--- src/rtl/text_render_pkg.sv ---
// Shared types and helpers for the pipelined text-mode renderer:
// cell-word field offsets, the pipeline record, palette reset values and font bitmaps.
package text_render_pkg;

  localparam int COORD_W = 10;
  localparam int PAL_N   = 16;

  function automatic int f_invert(input int code_w);
    return code_w;
  endfunction

  function automatic int f_blink(input int code_w);
    return code_w + 1;
  endfunction

  function automatic int f_fg_lo(input int code_w);
    return code_w + 2;
  endfunction

  function automatic int f_bg_lo(input int code_w);
    return code_w + 6;
  endfunction

  typedef struct packed {
    logic [COORD_W-1:0] col_off;
    logic [COORD_W-1:0] row_off;
    logic [COORD_W-1:0] cell_col;
    logic [COORD_W-1:0] cell_row;
    logic               in_range;
    logic               vde;
    logic               hs;
    logic               vs;
  } pipe_rec_t;

  // Idle record: blanked video with both syncs inactive (high).
  localparam pipe_rec_t REC_IDLE = '{col_off: '0, row_off: '0, cell_col: '0, cell_row: '0,
                                     in_range: 1'b0, vde: 1'b0, hs: 1'b1, vs: 1'b1};

  // Grey ramp {i,i,i}; wider channels pad zeros below i, narrower ones keep its top bits.
  function automatic logic [47:0] pal_reset_val(input int idx, input int cw);
    logic [15:0] ch;
    if (cw >= 4) ch = 16'(idx) << (cw - 4);
    else         ch = 16'(idx) >> (4 - cw);
    return (48'(ch) << (2 * cw)) | (48'(ch) << cw) | 48'(ch);
  endfunction

  // 8x16 master bitmaps, MSB = leftmost pixel; the ROM rescales them to the glyph size.
  function automatic logic [7:0] font_row8(input int code, input int row);
    logic [7:0] bits;
    bits = 8'h00;
    if (code == 'h7F) begin
      bits = 8'hFF;
    end else if (code == 'h41) begin
      case (row)
        2:                  bits = 8'h10;
        3:                  bits = 8'h38;
        4:                  bits = 8'h6C;
        5, 6, 8, 9, 10, 11: bits = 8'hC6;
        7:                  bits = 8'hFE;
        default:            bits = 8'h00;
      endcase
    end
    return bits;
  endfunction

endpackage

--- src/rtl/text_render_pipe_font_rom.sv ---
// Synchronous font ROM: address {code,row}, one registered row of GLYPH_W pixels out.
module font_rom_sync
  import text_render_pkg::*;
#(
  parameter int CODE_W  = 7,
  parameter int GLYPH_W = 8,
  parameter int GLYPH_H = 16,
  localparam int GH_LOG = $clog2(GLYPH_H),
  localparam int AW     = CODE_W + GH_LOG
) (
  input  logic               pixel_clk,
  input  logic               pixel_aresetn,
  input  logic [AW-1:0]      addr,
  output logic [GLYPH_W-1:0] row
);

  logic [7:0]         base;
  logic [GLYPH_W-1:0] row_bits;

  always_comb begin
    row_bits = '0;
    base = font_row8(int'(addr[AW-1:GH_LOG]), (int'(addr[GH_LOG-1:0]) * 16) / GLYPH_H);
    for (int i = 0; i < GLYPH_W; i++)
      row_bits[i] = base[3'(7 - (((GLYPH_W - 1 - i) * 8) / GLYPH_W))];
  end

  always_ff @(posedge pixel_clk or negedge pixel_aresetn) begin
    if (!pixel_aresetn) row <= '0;
    else                row <= row_bits;
  end

endmodule

--- src/rtl/text_render_pipe.sv ---
// Pipelined text-mode renderer: VRAM cell fetch, font lookup, attributes, cursor, palette.
// RGB and syncs leave VRAM_LAT+2 cycles after the scan coordinates enter.
module text_render_pipe
  import text_render_pkg::*;
#(
  parameter int GLYPH_W      = 8,
  parameter int GLYPH_H      = 16,
  parameter int COLS         = 80,
  parameter int ROWS         = 30,
  parameter int CODE_W       = 7,
  parameter int VRAM_LAT     = 1,
  parameter int BLINK_FRAMES = 32,
  parameter int COLOR_W      = 4
) (
  input  logic                            pixel_clk,
  input  logic                            pixel_aresetn,
  input  logic [9:0]                      draw_x,
  input  logic [9:0]                      draw_y,
  input  logic                            vde_in,
  input  logic                            hs_in,
  input  logic                            vs_in,
  output logic [$clog2(COLS*ROWS)-1:0]    cell_addr,
  input  logic [CODE_W+9:0]               cell_data,
  input  logic [6:0]                      cursor_x,
  input  logic [4:0]                      cursor_y,
  input  logic                            cursor_en,
  input  logic                            pal_we,
  input  logic [3:0]                      pal_addr,
  input  logic [3*COLOR_W-1:0]            pal_data,
  output logic [COLOR_W-1:0]              red,
  output logic [COLOR_W-1:0]              green,
  output logic [COLOR_W-1:0]              blue,
  output logic                            vde_out,
  output logic                            hs_out,
  output logic                            vs_out
);

  localparam int ADDR_W  = $clog2(COLS * ROWS);
  localparam int GW_LOG  = $clog2(GLYPH_W);
  localparam int GH_LOG  = $clog2(GLYPH_H);
  localparam int ROM_AW  = CODE_W + GH_LOG;
  localparam int FC_W    = $clog2(BLINK_FRAMES);
  localparam int RGB_W   = 3 * COLOR_W;
  localparam int X_MAX   = COLS * GLYPH_W;
  localparam int Y_MAX   = ROWS * GLYPH_H;
  localparam int INV_B   = f_invert(CODE_W);
  localparam int BLINK_B = f_blink(CODE_W);
  localparam int FG_LO   = f_fg_lo(CODE_W);
  localparam int BG_LO   = f_bg_lo(CODE_W);

  // ---- Stage A: cell address out, scan context delayed to meet cell_data
  logic [COORD_W-1:0] col_idx, row_idx;
  pipe_rec_t          rec_in;
  pipe_rec_t          rec_p0 [VRAM_LAT];

  assign col_idx   = draw_x >> GW_LOG;
  assign row_idx   = draw_y >> GH_LOG;
  assign cell_addr = ADDR_W'(32'(row_idx) * COLS + 32'(col_idx));

  always_comb begin
    rec_in = '{col_off:  draw_x & COORD_W'(GLYPH_W - 1),
               row_off:  draw_y & COORD_W'(GLYPH_H - 1),
               cell_col: col_idx,
               cell_row: row_idx,
               in_range: ({22'b0, draw_x} < 32'(X_MAX)) && ({22'b0, draw_y} < 32'(Y_MAX)),
               vde:      vde_in,
               hs:       hs_in,
               vs:       vs_in};
  end

  always_ff @(posedge pixel_clk or negedge pixel_aresetn) begin
    if (!pixel_aresetn) begin
      for (int i = 0; i < VRAM_LAT; i++) rec_p0[i] <= REC_IDLE;
    end else begin
      rec_p0[0] <= rec_in;
      for (int i = 1; i < VRAM_LAT; i++) rec_p0[i] <= rec_p0[i-1];
    end
  end

  // ---- Stage B: font ROM read, cell attributes registered alongside
  pipe_rec_t          rec_a, rec_p1;
  logic [ROM_AW-1:0]  rom_addr;
  logic [GLYPH_W-1:0] rom_row_p1;
  logic               inv_p1, blink_p1;
  logic [3:0]         fg_p1, bg_p1;

  assign rec_a    = rec_p0[VRAM_LAT-1];
  assign rom_addr = {cell_data[CODE_W-1:0], rec_a.row_off[GH_LOG-1:0]};

  font_rom_sync #(
    .CODE_W  (CODE_W),
    .GLYPH_W (GLYPH_W),
    .GLYPH_H (GLYPH_H)
  ) u_font_rom (
    .pixel_clk     (pixel_clk),
    .pixel_aresetn (pixel_aresetn),
    .addr          (rom_addr),
    .row           (rom_row_p1)
  );

  always_ff @(posedge pixel_clk or negedge pixel_aresetn) begin
    if (!pixel_aresetn) begin
      rec_p1   <= REC_IDLE;
      inv_p1   <= 1'b0;
      blink_p1 <= 1'b0;
      fg_p1    <= '0;
      bg_p1    <= '0;
    end else begin
      rec_p1   <= rec_a;
      inv_p1   <= cell_data[INV_B];
      blink_p1 <= cell_data[BLINK_B];
      fg_p1    <= cell_data[FG_LO +: 4];
      bg_p1    <= cell_data[BG_LO +: 4];
    end
  end

  // Frame counter advances on each vsync assertion; its MSB is the blink phase.
  logic            vs_d;
  logic [FC_W-1:0] frame_cnt;
  logic            blink_phase;

  always_ff @(posedge pixel_clk or negedge pixel_aresetn) begin
    if (!pixel_aresetn) begin
      vs_d      <= 1'b1;
      frame_cnt <= '0;
    end else begin
      vs_d <= vs_in;
      if (vs_d && !vs_in) frame_cnt <= frame_cnt + FC_W'(1);
    end
  end

  assign blink_phase = frame_cnt[FC_W-1];

  logic [RGB_W-1:0] pal_q [PAL_N];

  always_ff @(posedge pixel_clk or negedge pixel_aresetn) begin
    if (!pixel_aresetn) begin
      for (int i = 0; i < PAL_N; i++) pal_q[i] <= RGB_W'(pal_reset_val(i, COLOR_W));
    end else if (pal_we) begin
      pal_q[pal_addr] <= pal_data;
    end
  end

  // ---- Stage C: pixel decision, palette lookup, output register
  logic [GW_LOG-1:0] bit_idx;
  logic              pix, cur_hit;
  logic [3:0]        pal_idx;
  logic [RGB_W-1:0]  rgb_nxt;

  assign bit_idx = GW_LOG'(GLYPH_W - 1 - int'(rec_p1.col_off));
  assign pix     = rom_row_p1[bit_idx];
  assign cur_hit = cursor_en && !blink_phase
                && (rec_p1.cell_col == COORD_W'(cursor_x))
                && (rec_p1.cell_row == COORD_W'(cursor_y))
                && (rec_p1.row_off >= COORD_W'(GLYPH_H - 2));

  always_comb begin
    pal_idx = bg_p1;
    if (cur_hit)                      pal_idx = fg_p1;
    else if (blink_p1 && blink_phase) pal_idx = inv_p1 ? fg_p1 : bg_p1;
    else if (pix ^ inv_p1)            pal_idx = fg_p1;
    rgb_nxt = (rec_p1.vde && rec_p1.in_range) ? pal_q[pal_idx] : '0;
  end

  always_ff @(posedge pixel_clk or negedge pixel_aresetn) begin
    if (!pixel_aresetn) begin
      red     <= '0;
      green   <= '0;
      blue    <= '0;
      vde_out <= 1'b0;
      hs_out  <= 1'b1;
      vs_out  <= 1'b1;
    end else begin
      red     <= rgb_nxt[RGB_W-1 -: COLOR_W];
      green   <= rgb_nxt[2*COLOR_W-1 -: COLOR_W];
      blue    <= rgb_nxt[COLOR_W-1:0];
      vde_out <= rec_p1.vde;
      hs_out  <= rec_p1.hs;
      vs_out  <= rec_p1.vs;
    end
  end

endmodule
--- config.mk ---
export PLATFORM = asap7
export DESIGN_NAME = text_render_pipe
export DESIGN_NICKNAME = d
export VERILOG_FILES = /design/src/rtl/text_render_pkg.sv /design/src/rtl/text_render_pipe_font_rom.sv /design/src/rtl/text_render_pipe.sv
export SDC_FILE = /design/constraint.sdc
export NUM_CORES = 1
export LEC_CHECK = 0
export CAP_MARGIN = 20
export CORE_MARGIN = 1
export CORE_UTILIZATION = 40
export CORNER = TC
export DETAILED_ROUTE_END_ITERATION = 7
export DONT_BUFFER_PORTS = 1
export PLACE_DENSITY_LB_ADDON = 0.15
export SETUP_SLACK_MARGIN = 5.0
export SYNTH_ARGS = -nofsm -noshare
export SYNTH_HDL_FRONTEND = slang
export SYNTH_SLANG_ARGS = --single-unit
--- constraint.sdc ---
# times in ps, capacitances in fF
create_clock -name pixel_clk -period 560 [get_ports pixel_clk]
set_input_delay 56 -clock pixel_clk [delete_from_list [all_inputs] [get_ports pixel_clk]]
set_output_delay 56 -clock pixel_clk [all_outputs]
set_load 0.5 [all_outputs]
---- Word-level counts from Yosys, hierarchy flattened ----
Memory sizes are Yosys's and may differ from the RTL's.
Index checks and enable logic that the tools add are counted.
operators by class
  add/subtract/negate cells ............... 3
  multipliers ............................. 1
  magnitude comparators ................... 7
  equality and inequality tests ........... 4
  mux-type cells .......................... 15
  bitwise logic cells ..................... 3
  reductions and logical operators ........ 11
operators with widths
  kind                    count
  $bwmux W192             1
  $bmux W12 S4            1
  $demux W12 S4           1
  $mux W12                4
  $mux W4                 6
  $eq A7 B7 Y1 const B    2
  $add A12 B7 Y12         1
  $ge A5 B5 Y1 const B    2
  $lt A10 B10 Y1 const B  1
  $lt A10 B9 Y1 const B   1
  $not A4 Y5              2
  $logic_and A1 B1 Y1     9
  $mul A6 B3 Y8 const B   1
  $eq A7 B7 Y1            1
  $eq A6 B5 Y1            1
  $add A5 B1 Y5 const B   1
  $lt A5 B1 Y1 const B    1
  $ge A4 B4 Y1 const B    1
  $lt A3 B4 Y1 const B    1
  $bmux W1 S3             1
  $sub A3 B3 Y3 const A   1
  $logic_not A1 Y1        2
  $mux W1                 1
  $xor A1 B1 Y1           1
storage, ports and cells
  register bits ........................... 274
  memory bits (read-only) ................. 112
  bits of input ports ..................... 72
  word-level logic and storage cells ...... 89
  memories kept ........................... 1
memories
  memory            words  bits a word  rd ports  clocked after memory_dff  wr ports  line                   RTL
  (name not given)  16     7            1         0                         0         text_render_pkg.sv:54  case (row)

---- Logic depth before layout (Yosys ltp) ----
Gate-level depths: netlist (run 1).
  word-level depth ........................ 12
  mapped depth ............................ 11

---- Modules after synthesis ----
Synthesis (run 1) repeated with hierarchy kept, for this count alone.
unflattened totals
  cell total of the unflattened synthesis .. 1450
  area total of the unflattened synthesis .. 218.263 µm²
by module, submodules not included
  module            instances  cells an instance  area each (µm²)  sequential area each (µm²)
  text_render_pipe  1          1419               214.326          101.973
  font_rom_sync     1          31                 3.937            1.516

---- Least setup slack after synthesis (run 1) ----
Ideal clock, no wire load.
  kind .................................... register -> register
  start ................................... reg rec_p1[16] in the netlist's numbering
  end ..................................... reg green[0]
  data arrival time ....................... 357.3 ps
  data required time ...................... 531.7 ps
  slack ................................... 174.4 ps
  stages on the path, launching flop included .. 12
  path buffers ............................ 3
  clock period less this slack ............ 385.6 ps
  cell sequence ........................... DFFASRHQNx1 > OA22x2 > OA211x2 > AND5x2 > AO22x2 > BUFx6f > BUFx12f > BUFx2 > OA21x2 > OA211x2 > OR4x1 > OAI22x1
between the ends
  word-level cells in the longest chain between the ends .. 10
ends and longest elaborated chain
  element                                       line                     RTL
  start: declaration                            text_render_pipe.sv:81   pipe_rec_t rec_a, rec_p1;
  start signal: assignment                      text_render_pipe.sv:109  rec_p1 <= rec_a;
  $eq A7 B7 Y1                                  text_render_pipe.sv:153  && (rec_p1.cell_col == COORD_W'(cursor_x))
  $logic_and A1 B1 Y1                           text_render_pipe.sv:153
  $logic_and A1 B1 Y1                           text_render_pipe.sv:154  && (rec_p1.cell_row == COORD_W'(cursor_y))
  $logic_and A1 B1 Y1                           text_render_pipe.sv:155  && (rec_p1.row_off >= COORD_W'(GLYPH_H - 2));
  $mux W4                                       text_render_pipe.sv:159  if (cur_hit) pal_idx = fg_p1;
  $not A4 Y5 (implied by the code)              text_render_pipe.sv:162  rgb_nxt = (rec_p1.vde && rec_p1.in_range) ? pal_q[pal_idx] : '0;
  $bmux W12 S4                                  text_render_pipe.sv:162
  $mux W12 (implied by the code) (2 in series)  text_render_pipe.sv:162
  $mux W12                                      text_render_pipe.sv:162
  net rgb_nxt[4]                                text_render_pipe.sv:148  logic [RGB_W-1:0] rgb_nxt;
  end signal: assignment                        text_render_pipe.sv:175  green <= rgb_nxt[2*COLOR_W-1 -: COLOR_W];
  end: declaration                              text_render_pipe.sv:31   output logic [COLOR_W-1:0] green,
The timed path passes the listed nets, and every way through them passes these cells. The select of a mux whose other input is x is not followed.
A chain may end at the register's enable or synchronous reset.

---- Worst setup path after layout (run 1) ----
  start ................................... reg rec_p1[17] in the netlist's numbering
  end ..................................... reg blue[0]
between the ends
  word-level cells in the longest chain between the ends .. 10
ends and longest elaborated chain
  element                                       line                     RTL
  $eq A7 B7 Y1                                  text_render_pipe.sv:153
  $logic_and A1 B1 Y1                           text_render_pipe.sv:153
  $logic_and A1 B1 Y1                           text_render_pipe.sv:154
  $logic_and A1 B1 Y1                           text_render_pipe.sv:155
  $mux W4                                       text_render_pipe.sv:159
  $not A4 Y5 (implied by the code)              text_render_pipe.sv:162
  $bmux W12 S4                                  text_render_pipe.sv:162
  $mux W12 (implied by the code) (2 in series)  text_render_pipe.sv:162
  $mux W12                                      text_render_pipe.sv:162
  net rgb_nxt[0]                                text_render_pipe.sv:148
  end signal: assignment                        text_render_pipe.sv:176  blue <= rgb_nxt[COLOR_W-1:0];
  end: declaration                              text_render_pipe.sv:32   output logic [COLOR_W-1:0] blue,
The timed path passes the listed nets, and every way through them passes these cells. The select of a mux whose other input is x is not followed.

==> metrics.cfg, run 1 <==
[floorplanning]
rows = 88
fp.dieH_um = 25.9
design.die.area_sq_um = 669
io_pins = 99
die_w_um = 25.9
core_sq_um = 566
start_util_pct = 40.3

[layout]
multi_input_area_sq_um = 111
n_antenna_cell = 0
fillCellCount = 2823
layout.nets = 2017
drive_gt1_share_pct = 35.4
fin_area_sq_um = 256
syn_to_final_growth_pct = 12.4
seq_area_sq_um = 103

[sta]
clock.fmax_ghz = 2.07
fin_ws_ps = 75.9
slew_headroom_pct = 15.0
finalHoldViolCount = 0
tightest_slew_ps = 272
rsz0062_at_grt = false
slew_viol_final = 0
fin_crit_ps = 484
finalSetupViolCount = 0
finalCritPeriodShare_pct = 86.4
finClkSkew_ps = 12.8
final.setup.tns_ps = 0

[detailed_routing]
via_count = 16500
drt-pass1-iter-count = 4
routed_via_density = 7.73
drc_errors = 0
routedWlPerCell_um = 2.66
drtIter0Drc = 337
wirelength_mm = 5.65
antenna_left = 0

[setup_path]
worst_setup_path_start_kind = flop
worst-r2r-setup-slack_ps = 76
required_ps = 624
critPathKind = reg -> reg
end_kind = flop
crit_path_max_incr_delay_ps = 64
cp.arrival_ps = 548
slowest_stage = DFFASRHQNx1
rr_endpoint = blue[0]
r2r-start = rec_p1[17]
cp_max_fo = 129
reg2reg_depth = 9
crit_chain = XOR2x1 -> AND4x1 -> AND5x2 -> AOI22x1 -> BUFx10 -> AND3x1 -> OR4x1 -> AO221x1 -> OAI22x1

[synth]
synth_cells = 1618
async_reset_ff_share_pct = 100
ys_seq_area_share_pct = 45.4
synth_cell_types = 38
synth-seq-cells = 273
synth_ff_type = DFFASRHQNx1
synth_warnings = 1
syn_avg_cell_area_sq_um = 0.141
syn_area_sq_um = 228

[cts]
cts_max_path_buffers = 3
clk_latency_ps = 95
cts_root_buffer = BUFx8
clk_pin_slew_ps = 23
cts_made_buffers = 18
cts_sinks = 273
htreeDepth = 1
cts_tree = built

[pwr]
intPower_mw = 1.18
powerDensity_nw_per_um2 = 6780
switching_share_pct = 31.9
p_switching_mw = 0.555
combPwrFrac_pct = 30.6
p_leak_nw = 180
vdd_drop_max_mv = 2.61
clock_power_share_pct = 26.9
seq_power_share_pct = 42.5

[placement]
portBuffers = 0
hpwl_mm = 3.21
pre_cts_slack_ps = 87.9
routabilityCongestion = 0.564
post_dp_cell_area_sq_um = 236

[hold_path]
hold_path.class = in -> async

[global_routing]
grt_overflow = 0
grt_pass1_vias = 14700
grt_use_total_pct = 9.98
grt_first_pass_wirelength_mm = 8.48
grt_max_degree = 177

[outcome]
status = finished clean

[flow_run]
max_cap_violations = 0

-- synth_stat cells, types with 5 or more instances --
library cell,number,area share (%)
OR4x1,64,2.9
AO22x1,13,0.75
INVx1,65,1.2
AO21x1,89,3.4
OR3x1,9,0.35
XOR2x2,15,1.1
NAND2x1,123,4.7
XNOR2x2,6,0.42
AND4x1,5,0.22
BUFx3,6,0.23
OAI22x1,12,0.77
BUFx2,139,4.4
AO221x1,13,0.83
OA21x2,203,9.1
NOR2x1,87,3.3
AND2x2,195,7.5
AND3x1,218,8.4
OA211x2,47,2.4
DFFASRHQNx1,273,45
-- power groups by stage --
stage                     Clock, mW  Sequential, mW  Combinational, mW
after global placement            0           0.749              0.492
after CTS                     0.473           0.739              0.526
after detailed placement          0           0.750              0.494
after global routing          0.493           0.746              0.556
final                         0.468           0.739              0.532
after floorplan                   0           0.737              0.456
-- state kept, by name, summed over array words and instances (netlist names) --
signal	flops
bg_p1	4
blink_p1	1
blue	4
fg_p1	4
frame_cnt	5
green	4
hs_out	1
inv_p1	1
pal_q	192
rec_a	23
rec_p1	23
red	4
u_font_rom.row	4
vde_out	1
vs_d	1
vs_out	1
-- layout by cell type (no fill, tap or decap), types with 15 or more instances in the layout --
cell	netlist	final
INVx1	65	63
OA211x2	47	47
XOR2x2	15	15
BUFx16f	0	15
TIEHIx1	1	273
AND2x2	195	195
NOR2x1	87	87
NAND2x1	123	123
OA21x2	203	203
DFFASRHQNx1	273	273
AND3x1	218	218
OR4x1	64	64
AO21x1	89	89
BUFx2	139	158
-- layout make-up --
| type | instances | share of cell area, % |
|---|---|---|
| Tie cell | 273 | 4.66 |
| Timing Repair Buffer | 178 | 5.79 |
| Clock inverter | 8 | 0.506 |
| Sequential cell | 273 | 40.4 |
| Multi-Input combinational cell | 1132 | 43.1 |
| Clock buffer | 24 | 2.42 |
| Tap cell | 176 | 2.00 |
| Inverter | 65 | 1.13 |
-- per-stage QoR --
| stage | power, mW | std cells | utilization (%) | hold slack (ps) |
|---|---|---|---|---|
| floorplan | 1.19 | 1890 | - | 29.3 |
| global placement | 1.24 | 1937 | 41.8 | 36.7 |
| detailed placement | 1.24 | 1937 | 41.8 | 36.5 |
| CTS | 1.74 | 2125 | 45.1 | 4.10 |
| global route | 1.79 | 2129 | 45.3 | 5.30 |
| finish | 1.74 | 2129 | 45.3 | 7.98 |
-- logic make-up after synthesis --
kind of cell             Yosys count  share of synthesized area [%]
flip-flops                       273                           45.4
AO/OA/AOI/OAI                    393                           18.4
XOR/XNOR                          25                           1.78
buffers and inverters            212                           6.10
AND/OR/NAND/NOR                  709                           27.9
adder cells (fa/ha/maj)            5                          0.416
other                              1                         0.0192
-- worst max-delay path by stage --
stage / startpoint / endpoint / slack (ps) / cells after the start
6_report: rec_p1[17] / blue[0] / 76 / 9
5_1_grt: rec_p1[14] / blue[0] / 65 / 8
4_1_cts: rec_p1[17] / blue[0] / 80 / 8
3_5_place_dp: rec_p1[17] / blue[0] / 88 / 8
3_3_place_gp: rec_p1[6] / blue[0] / 93 / 8
2_1_floorplan: rec_p1[16] / green[0] / 174 / 11
-- layer usage --
layer  up-vias  global-route usage [%]  wire [um]
M3         952                    20.8       2830
M1        5892                       -          -
M6           0                       0          0
M2        9517                    23.5       2150
M4          90                    2.98        571
M7           -                       0          0
M5           0                    1.33        103
-- worst max-delay path, delay by kind of cell, from the launching register on --
family | cells | cell delay [ps]
and+or+nand+nor | 4 | 177
AOI/OAI and AO/OA | 3 | 70
DFF | 1 | 64
buffers and inverters | 1 | 37
xor gates and xnor gates | 1 | 24
-- timing repair --
action                    4_1_cts  5_1_grt
hold endpoints to repair      372       12
hold buffers                  156        1
setup buffers                   0        0
No activity file was read; power rests on OpenSTA's default activity.
==> inputs of run 2 (changes only) <==
--- a/config.mk
+++ b/config.mk
@@ -5,6 +5,7 @@
 export SDC_FILE = /design/constraint.sdc
 export NUM_CORES = 1
 export LEC_CHECK = 0
+export ABC_AREA = 1
 export CAP_MARGIN = 20
 export CORE_MARGIN = 1
 export CORE_UTILIZATION = 40
==> run 2 against run 1 <==
Via count is 21% lower; fmax is 3.7% higher; non-clock buffer count down 7; setup slack better by 17 ps; clock power shrank 5.6%; register-to-register slack gained 17 ps; routed wire length down 20%; utilization grew 0.69 points; clock skew is 1.7 ps lower; sequential share of layout area is 4.3 points higher; combinational power increased by 13%; critical path type unchanged; first-iteration DRC count rose by 3.0%; highest routed layer unchanged.
==> metrics.cfg, run 2 <==
[synth]
synth.largest_area_cell = DFFASRHQNx1
synth_commonest_cells = 273 x DFFASRHQNx1, 259 x NOR2x1, 210 x AO21x1
synth_ff_type = DFFASRHQNx1
synth_area_leaders = DFFASRHQNx1 51%, NOR2x1 11%, AOI21x1 9.2%
syn_area_sq_um = 203  ; -11%
synth_warnings = 1  ; unchanged
synth_cell_types = 29  ; -24%
synth-seq-cells = 273  ; unchanged
synth_cells = 1356  ; -16%
ys_seq_area_share_pct = 51.0  ; +5.6 points
yosysMostFrequentCell = DFFASRHQNx1
async_reset_ff_share_pct = 100  ; unchanged
netlist.area_leader.share_pct = 51.0  ; +5.6 points
syn_avg_cell_area_sq_um = 0.150  ; +6.2%

[floorplanning]
start_util_pct = 40.3  ; about the same
die_w_um = 24.5  ; -5.2%
io_pins = 99  ; unchanged
design.die.area_sq_um = 601  ; -10%
rows = 83  ; -5.7%
fp.dieH_um = 24.5  ; -5.2%
core_sq_um = 503  ; -11%

[detailed_routing]
drc_errors = 0  ; unchanged
routedWlPerCell_um = 2.39  ; -9.9%
routed_via_density = 6.93  ; -10%
drt-pass1-iter-count = 4  ; unchanged
antenna_left = 0  ; unchanged
via_count = 13100  ; -21%
wirelength_mm = 4.52  ; -20%
drtIter0Drc = 347  ; +3.0%

[cts]
cts_root_buffer = BUFx8
cts_max_path_buffers = 3  ; unchanged
clk_pin_slew_ps = 20  ; -4 ps
postCtsResizedCells = 0
cts_made_buffers = 17  ; -1
clk_latency_ps = 90  ; -4 ps
hold_buffers = 149  ; -4.5%
cts_tree = built
postCtsSetupBuffers = 0  ; unchanged
htreeDepth = 1  ; unchanged
cts_sinks = 273  ; unchanged

[pwr]
power_mw = 1.78  ; +2.3%
powerDensity_nw_per_um2 = 7680  ; +13%
p_leak_nw = 134  ; -26%
vdd_drop_max_mv = 3.33  ; +28%

[layout]
finalNonFillerCells = 1888  ; -11%
drive_gt1_share_pct = 15.4  ; -20 points
fin_area_sq_um = 232  ; -9.7%
final_cell_mix = 273 x DFFASRHQNx1, 273 x TIEHIx1, 259 x NOR2x1
layout.nets = 1787  ; -11%
n_antenna_cell = 0  ; unchanged
post-route-util_pct = 46.0  ; +0.69 points
regMostFlops = pal_q
syn_to_final_growth_pct = 14.1
largest_reg_flops = 192  ; unchanged

[global_routing]
grt_use_total_pct = 8.97  ; -1.0 points
grt_first_pass_wirelength_mm = 6.86  ; -19%
grt_overflow = 0  ; unchanged
grt_max_degree = 87  ; -51%
grt_pass1_vias = 12000  ; -19%

[setup_path]
critPathKind = reg -> reg
crit_path_max_incr_delay_ps = 89  ; +24 ps
end_kind = flop
crit_chain = NOR2x2 -> INVx1 -> AOI21x1 -> NOR2x1 -> OAI21x1 -> AOI21x1 -> OAI21x1 -> AOI21x1 -> BUFx6f -> NOR2x1 -> OAI21x1 -> AOI21x1 -> NAND2x1 -> AOI21x1
path_buf_inv = 2  ; +1
cpLargestDelayFamily = compound AO/OA/AOI/OAI gates
required_ps = 634  ; +9 ps
slowest_stage = DFFASRHQNx1
cp_common_cell = AOI21x1
cp_max_fo = 84  ; -35%
cp.arrival_ps = 541  ; -8 ps
worst_setup_path_start_kind = flop

[sta]
fin_crit_ps = 467  ; -17.1 ps
clock.fmax_ghz = 2.14  ; +3.7%
rsz0062_at_grt = false
finClkSkew_ps = 11.1  ; -1.67 ps
slew_headroom_pct = 16.7  ; +1.7 points
tightest_slew_ps = 267  ; -5.34 ps
slew_viol_final = 0  ; unchanged
final.setup.tns_ps = 0  ; unchanged
finalHoldViolCount = 0  ; unchanged
finalCritPeriodShare_pct = 83.4  ; -3.1 points
finalSetupViolCount = 0  ; unchanged

[flow_run]
max_cap_violations = 0  ; unchanged

[hold_path]
hold_path.class = in -> reg

[placement]
portBuffers = 0  ; unchanged
post_dp_cell_area_sq_um = 214  ; -9.4%
place_inst = 1709  ; -12%
hpwl_mm = 2.53  ; -21%
routabilityCongestion = 0.552  ; -2.2%

[outcome]
status = finished clean

run 2: final cells by class:
class                           count  area, sq um
Clock buffer                       23         5.99
Clock inverter                      7        0.685
Tap cell                          166         4.84
Sequential cell                   273          103
Timing Repair Buffer              171         13.6
Fill cell                        2432          272
Tie cell                          273         11.9
Inverter                           87         3.91
Multi-Input combinational cell    888         87.1
run 2: metal layers:
metal  global-route usage (%)  wire length [um]
M7                          0                 0
M6                          0                 0
M5                       1.28                90
M4                       2.19               372
M3                       19.7              2370
M2                       20.3              1690
run 2: cell families (layout without fill, tap and decap cells):
group | Yosys count | count (layout) | share of synthesized area, %
AO/OA/AOI/OAI | 433 | 433 | 21.8
XOR/XNOR | 30 | 30 | 2.37
adder cells (fa/ha/maj) | 4 | 4 | 0.403
buffers and inverters | 194 | 288 | 6.03
flip-flops | 273 | 273 | 51.0
other | 1 | 273 | 0.0216
AND/OR/NAND/NOR | 421 | 421 | 18.3
run 2: per-stage QoR:
stage                     hold slack [ps]  setup slack (ps)
after floorplan                      29.3               185
after detailed placement             45.7               111
after CTS                           0.258               102
after global placement               45.7               115
final                                1.87              93.0
after global routing                0.171              75.9
run 2: where the power goes:
part / switching (mW) / internal (mW)
combinational: 0.340 / 0.260
clock: 0.212 / 0.230
sequential: 0.0957 / 0.641
total: 0.648 / 1.13
run 2: path summary, 6_finish.rpt:
path                               startpoint           endpoint  slack [ps]  cells after the start
worst max-delay path               rec_p1[34]           green[1]          93                     14
worst min register to register       rec_a[7]          rec_p1[7]          44                      1
min in group asynchronous       pixel_aresetn          pal_q[23]          10                      3
worst min-delay path             cell_data[5]  u_font_rom.row[3]           2                      3
max in group asynchronous       pixel_aresetn          pal_q[18]         326                      4
worst max register to register     rec_p1[34]           green[1]          93                     14
run 2: worst register-to-register path, stage delays in order, from the launching register on:
cell and delay, ps:
DFFASRHQNx1 89, NOR2x2 26, INVx1 15, AOI21x1 12, NOR2x1 19, OAI21x1 22
AOI21x1 20, OAI21x1 12, AOI21x1 26, BUFx6f 73, NOR2x1 69, OAI21x1 22
AOI21x1 17, NAND2x1 20, AOI21x1 11
==> inputs of run 3 (changes only) <==
--- a/config.mk
+++ b/config.mk
@@ -5,7 +5,7 @@
 export SDC_FILE = /design/constraint.sdc
 export NUM_CORES = 1
 export LEC_CHECK = 0
-export ABC_AREA = 1
+export ABC_AREA = 0
 export CAP_MARGIN = 20
 export CORE_MARGIN = 1
 export CORE_UTILIZATION = 40
==> constraint.sdc (replaced) <==
# times in ps, capacitances in fF
create_clock -name pixel_clk -period 405 [get_ports pixel_clk]
set_input_delay 40.5 -clock pixel_clk [delete_from_list [all_inputs] [get_ports pixel_clk]]
set_output_delay 40.5 -clock pixel_clk [all_outputs]
set_load 0.5 [all_outputs]
==> run 3 against run 2 <==
Routed wire length is 25% higher; global-route usage up 0.94 points; total power up 38%; via count rose by 27%; final area up 15%; sequential power up 38%; sequential cell count stayed put; setup slack lost 90 ps; clock-buffer cell count increased by 2; die area grew 11%; clock power increased by 48%; sequential share of layout area fell by 5.9 points; largest power group unchanged.
==> metrics.cfg, run 3 (same netlist as run 1, synthesis figures left out) <==
[layout]
layout.nets = 2124  ; +19%
regMostFlops = pal_q
finalNonFillerCells = 2235  ; +18%
largest_reg_flops = 192  ; unchanged
n_antenna_cell = 0  ; unchanged
final_cell_mix = 273 x DFFASRHQNx1, 273 x TIEHIx1, 219 x BUFx2
drive_gt1_share_pct = 38.8  ; +23 points
syn_to_final_growth_pct = 17.1

[cts]
htreeDepth = 1  ; unchanged
cts_root_buffer = BUFx8
clk_pin_slew_ps = 16  ; -4 ps
cts_sinks = 273  ; unchanged
cts_tree = built
cts_made_buffers = 18  ; +1
clk_latency_ps = 95  ; +4 ps
cts_max_path_buffers = 3  ; unchanged

[sta]
tightest_slew_ps = 263  ; -3.88 ps
clock.fmax_ghz = 2.49  ; +16%
finalCritPeriodShare_pct = 99.3  ; +16 points
rsz0062_at_grt = true
slew_viol_final = 0  ; unchanged
fin_hold_ws_ps = 4.41  ; +2.54 ps
finalSetupViolCount = 0  ; unchanged
finClkSkew_ps = 12.6  ; +1.45 ps
slew_headroom_pct = 17.9  ; +1.2 points
finalHoldViolCount = 0  ; unchanged
fin_crit_ps = 402  ; -64.8 ps

[detailed_routing]
antenna_left = 0  ; unchanged
wl_m4_um = 493  ; +33%
via_count = 16700  ; +27%
wl_m3_mm = 2.81  ; +19%
wirelength_mm = 5.63  ; +25%
m2_length_mm = 2.24  ; +33%
drc_errors = 0  ; unchanged
routed_via_density = 7.46  ; +7.7%
routedWlPerCell_um = 2.52  ; +5.3%
drtIter0Drc = 498  ; +44%
drt-pass1-iter-count = 4  ; unchanged

[pwr]
powerDensity_nw_per_um2 = 9230  ; +20%
p_leak_nw = 194  ; +46%
vdd_drop_max_mv = 2.91  ; -13%
power_mw = 2.46  ; +38%

[placement]
portBuffers = 0  ; unchanged
place_inst = 1975  ; +16%
hpwl_mm = 3.31  ; +31%
routabilityCongestion = 0.555  ; +0.62%

[setup_path]
critPathKind = reg -> reg
cp_max_fo = 12  ; -86%
required_ps = 468  ; -166 ps
startpoint = rec_p1[35]
reg2reg_depth = 10  ; -4
r2r-start = rec_p1[35]
rr_endpoint = blue[1]
worst-r2r-setup-slack_ps = 3  ; -90 ps
crit_path_end = blue[1]
end_kind = flop
worst_setup_path_start_kind = flop
cp.arrival_ps = 465  ; -76 ps

[floorplanning]
io_pins = 99  ; unchanged
die_w_um = 25.9  ; +5.5%
core_sq_um = 566  ; +12%
rows = 88  ; +6.0%
design.die.area_sq_um = 669  ; +11%
fp.dieH_um = 25.9  ; +5.5%
start_util_pct = 40.3  ; about the same

[global_routing]
grt_use_total_pct = 9.90  ; +0.94 points
grt_pass1_vias = 15200  ; +27%
grt_first_pass_wirelength_mm = 8.53  ; +24%
grt_max_degree = 177  ; +100%
grt_overflow = 0  ; unchanged

[hold_path]
hold_path.class = in -> reg

[outcome]
status = finished clean

[flow_run]
max_cap_violations = 0  ; unchanged

==> run 3: layer usage <==
layer	vias up	track usage (%)	share of wire [%]
M7	-	0	0
M1	6107	-	-
M2	9586	23.7	40
M4	85	2.49	8.8
M5	0	1.21	1.7
M3	890	20.8	50
M6	0	0	0
==> run 3: cell type report <==
class / count / area [sq um]
Clock inverter: 6 / 0.904
Tap cell: 176 / 5.13
Clock buffer: 25 / 6.50
Fill cell: 2792 / 299
Timing Repair Buffer: 285 / 25.5
Tie cell: 273 / 11.9
Sequential cell: 273 / 103
Inverter: 65 / 2.92
Multi-Input combinational cell: 1132 / 111
==> run 3: report_power, final <==
part           internal (mW)  switching, mW  total (mW)
logic                  0.459          0.327       0.786
registers              0.888          0.136        1.02
clock network          0.347          0.306       0.652
total                   1.69          0.769        2.46
==> run 3: how the worst min path moves through the flow <==
stage             startpoint   endpoint  slack [ps]  cells after the start
2_1_floorplan  pixel_aresetn     hs_out          14                      0
3_3_place_gp   pixel_aresetn   bg_p1[0]          21                      0
3_5_place_dp   pixel_aresetn   bg_p1[0]          21                      0
4_1_cts         pal_data[11]  pal_q[59]         0.1                      2
5_1_grt         pal_data[11]  pal_q[35]           1                      2
6_report        pal_data[11]  pal_q[59]           4                      2
==> run 3: per-stage QoR <==
stage          util, %  setup TNS (ps)  instance area (sq um)  setup WS [ps]
2_1_floorplan        -               0                    240           19.4
3_3_place_gp      42.5               0                    241           5.85
3_5_place_dp      42.5               0                    241           5.41
4_1_cts           46.8               0                    265           3.59
5_1_grt           47.2           -45.6                    267          -7.92
6_report          47.2               0                    267           2.79
==> run 3: what timing repair did <==
action                                  4_1_cts  5_1_grt
endpoints found under the setup margin        8       13
pin swaps                                     9       10
hold buffers                                219        0
cloned                                        1        3
setup buffers                                 3        3
endpoints found under the hold margin       418        0
==> run 3: worst max-delay path, stage by stage (launching register included) <==
cell         delay (ps)
DFFASRHQNx1          68
AND2x2               30
AO211x2              24
AO211x2              30
AO22x2               43
BUFx6f               29
BUFx12f              24
OA21x2               21
OA211x2              31
OR4x1                44
OAI22x1              16
